### config.mk
export PLATFORM = ihp-sg13g2
export DESIGN_NAME = deconvolver
export DESIGN_NICKNAME = d
export VERILOG_FILES = /design/src/rtl/deconvolver.sv
export SDC_FILE = /design/constraint.sdc
export NUM_CORES = 1
export LEC_CHECK = 0
export CELL_PAD_IN_SITES_DETAIL_PLACEMENT = 2
export CELL_PAD_IN_SITES_GLOBAL_PLACEMENT = 2
export CORE_MARGIN = 25
export CORE_UTILIZATION = 39
export DETAILED_ROUTE_END_ITERATION = 16
export DONT_BUFFER_PORTS = 1
export PLACE_DENSITY = 0.81
export SLEW_MARGIN = 20
export SYNTH_ARGS = -nofsm -noshare
export SYNTH_HDL_FRONTEND = slang
export SYNTH_SLANG_ARGS = --single-unit
### constraint.sdc
create_clock -name clk -period 3.8 [get_ports clk]
set_clock_uncertainty 0.2 [all_clocks]
set_input_delay 0.38 -clock clk [delete_from_list [all_inputs] [get_ports clk]]
set_output_delay 0.38 -clock clk [all_outputs]
set_load 0.02 [all_outputs]
### src/rtl/deconvolver.sv
// Streaming mod-16 deconvolver: loads an 8-tap kernel h, then recovers x[0..7]
// from y[0..14] by back-substitution and checks y[8..14] for consistency.
module deconvolver (
   input  logic       clk,
   input  logic       rst_n,
   input  logic       start,
   input  logic       in_valid,
   input  logic [3:0] in_data,
   output logic       in_ready,
   output logic       x_valid,
   output logic [3:0] x_data,
   output logic [2:0] x_idx,
   input  logic       x_ready,
   output logic       busy,
   output logic       done,
   output logic       err_h0,
   output logic       err_mismatch
);

   localparam int unsigned DW   = 4;
   localparam int unsigned NTAP = 8;
   localparam int unsigned IW   = 3;
   localparam int unsigned NW   = 4;
   localparam logic [NW-1:0] N_LAST = NW'(14);

   typedef enum logic [2:0] {IDLE, LOAD_H, RECV_Y, MAC, EMIT, CHECK, DONE} state_e;

   state_e          state_q, state_d;
   logic [DW-1:0]   h_q [NTAP];
   logic [DW-1:0]   h_d [NTAP];
   logic [DW-1:0]   x_q [NTAP];
   logic [DW-1:0]   x_d [NTAP];
   logic [DW-1:0]   acc_q, acc_d;
   logic [IW-1:0]   cnt_q, cnt_d;
   logic [NW-1:0]   n_q, n_d;
   logic [IW-1:0]   k_q, k_d;
   logic            in_ready_q, in_ready_d;
   logic            x_valid_q, x_valid_d;
   logic [DW-1:0]   x_data_q, x_data_d;
   logic [IW-1:0]   x_idx_q, x_idx_d;
   logic            busy_q, busy_d;
   logic            done_q, done_d;
   logic            err_h0_q, err_h0_d;
   logic            err_mm_q, err_mm_d;

   logic [IW-1:0]   xi;
   logic [DW-1:0]   term;
   logic [IW-1:0]   kmax;
   logic [IW-1:0]   kstart;
   logic            accept;

   // Multiplicative inverse of an odd nibble modulo 16.
   function automatic logic [DW-1:0] inv4(input logic [DW-1:0] v);
      case (v)
         4'd1:    inv4 = 4'd1;
         4'd3:    inv4 = 4'd11;
         4'd5:    inv4 = 4'd13;
         4'd7:    inv4 = 4'd7;
         4'd9:    inv4 = 4'd9;
         4'd11:   inv4 = 4'd3;
         4'd13:   inv4 = 4'd5;
         4'd15:   inv4 = 4'd15;
         default: inv4 = 4'd0;
      endcase
   endfunction

   // Current MAC term h[k]*x[n-k] and the tap range for sample n.
   assign xi     = IW'(n_q - {1'b0, k_q});
   assign term   = DW'(h_q[k_q] * x_q[xi]);
   assign kmax   = (n_q >= NW'(7)) ? IW'(7) : n_q[IW-1:0];
   assign kstart = (n_q <= NW'(8)) ? IW'(1) : IW'(n_q - NW'(7));
   assign accept = in_valid & in_ready_q;

   always_comb begin
      state_d  = state_q;
      h_d      = h_q;
      x_d      = x_q;
      acc_d    = acc_q;
      cnt_d    = cnt_q;
      n_d      = n_q;
      k_d      = k_q;
      x_data_d = x_data_q;
      x_idx_d  = x_idx_q;
      err_h0_d = err_h0_q;
      err_mm_d = err_mm_q;

      case (state_q)
         IDLE: begin
            if (start) begin
               state_d  = LOAD_H;
               err_h0_d = 1'b0;
               err_mm_d = 1'b0;
               cnt_d    = '0;
               n_d      = '0;
               acc_d    = '0;
            end
         end
         LOAD_H: begin
            if (accept) begin
               h_d[cnt_q] = in_data;
               if (cnt_q == '0) err_h0_d = ~in_data[0];
               if (cnt_q == IW'(NTAP-1)) state_d = RECV_Y;
               else                      cnt_d   = cnt_q + IW'(1);
            end
         end
         RECV_Y: begin
            if (accept) begin
               acc_d   = in_data;
               k_d     = kstart;
               state_d = MAC;
            end
         end
         MAC: begin
            if (n_q != '0) acc_d = acc_q - term;
            // n=0 has no terms: one idle MAC cycle, then emit.
            if (n_q == '0 || k_q == kmax) begin
               if (n_q <= NW'(7)) begin
                  state_d  = EMIT;
                  x_data_d = err_h0_q ? '0 : DW'(inv4(h_q[0]) * acc_d);
                  x_idx_d  = n_q[IW-1:0];
                  x_d[n_q[IW-1:0]] = x_data_d;
               end else begin
                  state_d = CHECK;
               end
            end else begin
               k_d = k_q + IW'(1);
            end
         end
         EMIT: begin
            if (x_ready) begin
               state_d = RECV_Y;
               n_d     = n_q + NW'(1);
            end
         end
         CHECK: begin
            if (acc_q != '0 && !err_h0_q) err_mm_d = 1'b1;
            if (n_q == N_LAST) begin
               state_d = DONE;
            end else begin
               state_d = RECV_Y;
               n_d     = n_q + NW'(1);
            end
         end
         DONE:    state_d = IDLE;
         default: state_d = IDLE;
      endcase

      in_ready_d = (state_d == LOAD_H) || (state_d == RECV_Y);
      x_valid_d  = (state_d == EMIT);
      busy_d     = (state_d != IDLE);
      done_d     = (state_d == DONE);
   end

   always_ff @(posedge clk or negedge rst_n) begin
      if (!rst_n) begin
         state_q    <= IDLE;
         h_q        <= '{default: '0};
         x_q        <= '{default: '0};
         acc_q      <= '0;
         cnt_q      <= '0;
         n_q        <= '0;
         k_q        <= '0;
         in_ready_q <= 1'b0;
         x_valid_q  <= 1'b0;
         x_data_q   <= '0;
         x_idx_q    <= '0;
         busy_q     <= 1'b0;
         done_q     <= 1'b0;
         err_h0_q   <= 1'b0;
         err_mm_q   <= 1'b0;
      end else begin
         state_q    <= state_d;
         h_q        <= h_d;
         x_q        <= x_d;
         acc_q      <= acc_d;
         cnt_q      <= cnt_d;
         n_q        <= n_d;
         k_q        <= k_d;
         in_ready_q <= in_ready_d;
         x_valid_q  <= x_valid_d;
         x_data_q   <= x_data_d;
         x_idx_q    <= x_idx_d;
         busy_q     <= busy_d;
         done_q     <= done_d;
         err_h0_q   <= err_h0_d;
         err_mm_q   <= err_mm_d;
      end
   end

   assign in_ready     = in_ready_q;
   assign x_valid      = x_valid_q;
   assign x_data       = x_data_q;
   assign x_idx        = x_idx_q;
   assign busy         = busy_q;
   assign done         = done_q;
   assign err_h0       = err_h0_q;
   assign err_mismatch = err_mm_q;

endmodule
==> metrics.yaml <==
status: "complete, but fails checks"
violations: "hold timing, fanout limit"
cts_buffer_depth: 2
crit_top_cell: "buf_1"
synth-seq-cells: 94
synth_nets: 645
period_share_pct: 95.6
die_area_sq_mm: 0.0470
drv_cap: 0
remaining_drc_errors: 0
diodes: 0
hp-class: "primary input to async pin"
drive_gt1_share_pct: 5.00
synthTopCellsByCount: "mux2_1 (104), dfrbpq_1 (94), nor2_1 (61)"
startpoint_type: "flop"
synth_seq_area_share_pct: 42.5
taps: 0
overflow: 0
wl_per_cell_microns: 37.7
syn-cell-area_sq_mm: 0.0108
synthToLayoutAreaGrowth_pct: 8.33
yosys_most_used_dff: "dfrbpq_1"
hpwlAfterDp_mm: 17.2
path_depth: 21
slowest_stage: "a221oi_1"
die_x_microns: 217
num-fill-cells: 1708
cts_tree: "done"
slew_headroom_pct: 80.0
cts.sinks: 94
clkTransAtPathRegs_ns: 0.03
synth_cell_type_count: 35
final_cells: 680
nets: 689
crit_type: "flop to flop"
pin_count: 22
synth-warning-count: 1
hold_slack_ns: -0.0147
die_h_microns: 217
crit_fanout: 8
critical_path.max_stage_delay_ns: 0.26
synth_top_area_share_pct: 42.5
initial_core_util_pct: 40.2
seq_area_sq_mm: 0.00460
place_congestion: 0.460
critPathArrivalTime_ns: 3.61
synth_most_common_cell: "mux2_1"
syn_inst: 636
core-area_sq_mm: 0.0270
grt_pass1_wl_mm: 37.5
grt_use_total_pct: 6.78
worst_slack_ns: 0.168
crit_required_ns: 3.77
avgSynthCellArea_sq_um: 17.1
dpl.cell_count: 636
layout_min_cycle_time_ns: 3.63
grt_antenna_before_repair: 0
reg2reg_slack_ns: 0.17
worstMarginPinSlew_ns: 0.502
clock-root-buffer: "buf_8"
wirelength_mm: 25.6
placementRows: 43
fin_util_pct: 43.5
grt_max_degree: 95
ant_nets: 0
insertion_delay_ns: 0.30
synth.area.top_cells: "dfrbpq_1 (42%), mux2_1 (17%), nor2_1 (4.1%)"
timing.fmax_ghz: 0.275
hold_violations: 6
reg2reg_depth: 21
endpoint_kind: "flop"
yosysTopAreaCell: "dfrbpq_1"
dr.pass1.iters: 4
htreeDepth: 4
cts_buffers: 17
via_count: 5015
vias_per_cell: 7.38
dp_slack_ns: -0.00975
path_buf_inv: 7
portBuffers: 0
multiInputGateArea_sq_mm: 0.00557
drt_iter0_drc: 296
drv_fanout: 1
path_cells: "buf_1, buf_1, buf_1, a21oi_1, mux4_1, mux2_1, nor2_2, xnor2_1, o21ai_1, a221oi_1, xnor2_1, mux2_2, a22oi_1, buf_2, buf_1, nand3_1, nand4_1, buf_2, buf_4, mux2_1, nand2_1"
crit_family: "buffers and inverters"
grt_pass1_vias: 5206
setup_violations: 0
drv_slew: 0
## per-layer routing
layer	wire (microns)	GRT usage (%)	up-vias
Metal1	-	-	2399
Metal2	14500	18.2	2501
Metal3	10200	9.67	111
Metal4	930	0.248	4
Metal5	9	0	-
## flip-flops by register name (all words and copies together), names as in the netlist
| name | cells |
|---|---|
| state_q | 3 |
| in_ready | 1 |
| h_q | 32 |
| x_data | 4 |
| k_q | 3 |
| n_q | 4 |
| done | 1 |
| x_q | 32 |
| x_idx | 3 |
| acc_q | 4 |
| err_h0 | 1 |
| err_mismatch | 1 |
| cnt_q | 3 |
| busy | 1 |
| x_valid | 1 |
## area by class of cell
type                       instances  share of cell area [%]
multi-input combinational        466                    47.4
clock buffer                      17                    6.38
sequential                        94                    39.2
timing repair buffer              78                    5.87
clock inverter                     2                  0.0926
inverter                          23                    1.08
## cell families after synthesis
family                 after synthesis  share of synthesized area [%]
AO/OA/AOI/OAI                       88                           8.07
XOR/XNOR                            21                           2.81
flip-flops                          94                           42.5
AND/OR/NAND/NOR                    244                           20.1
buffers and inverters               76                           6.21
multiplexers                       113                           20.4
## stage by stage
step	TNS (ns)	area, sq um
2_1_floorplan	0	10800
3_3_place_gp	0	10700
3_5_place_dp	-0.00975	10700
4_1_cts	0	11600
5_1_grt	-0.811	11800
6_report	0	11800
## final timing paths
kind                             from       end
hold / removal                  rst_n  cnt_q[0]
setup reg to reg               k_q[0]   x_q[11]
setup / recovery               k_q[0]   x_q[11]
hold reg to reg                x_q[8]    x_q[8]
max in group asynchronous       rst_n   x_q[13]
min in group clk           in_data[2]    h_q[2]
## worst reg2reg max path, stage by stage, from the launching register on
cell      delay (ns)
dfrbpq_1        0.19
buf_1           0.17
buf_1           0.20
buf_1           0.18
a21oi_1         0.10
mux4_1          0.21
mux2_1          0.18
nor2_2          0.14
xnor2_1         0.13
o21ai_1         0.08
a221oi_1        0.26
xnor2_1         0.26
mux2_2          0.25
a22oi_1         0.09
buf_2           0.14
buf_1           0.11
nand3_1         0.09
nand4_1         0.07
buf_2           0.11
buf_4           0.14
mux2_1          0.17
nand2_1         0.04
## layout by cell type, fill, tap and decap left out, drive strengths merged, types with 8 or more instances in the layout
master       Yosys  routed
nand3           27      27
xor2             8       8
buf             53      87
dfrbpq          94      94
nand2           33      33
nand2b          32      32
dlygate4sd3      0       8
nor2b           14      14
a22oi           17      17
nor4            13      13
mux4             8       8
a21oi           25      25
xnor2           13      13
nor2            64      64
mux2           105     105
o21ai           35      35
inv             23      25
nor3            27      27
## timing repair
item	in CTS	in global routing
pin swaps	2	4
hold buffers	7	1
gates resized for setup	0	1
endpoints found under the hold margin	16	1
setup endpoints to repair	8	17
setup buffers	4	13
Power is not shown: default switching activity piles up to over one toggle a cycle in this logic, so the estimate is an artifact.
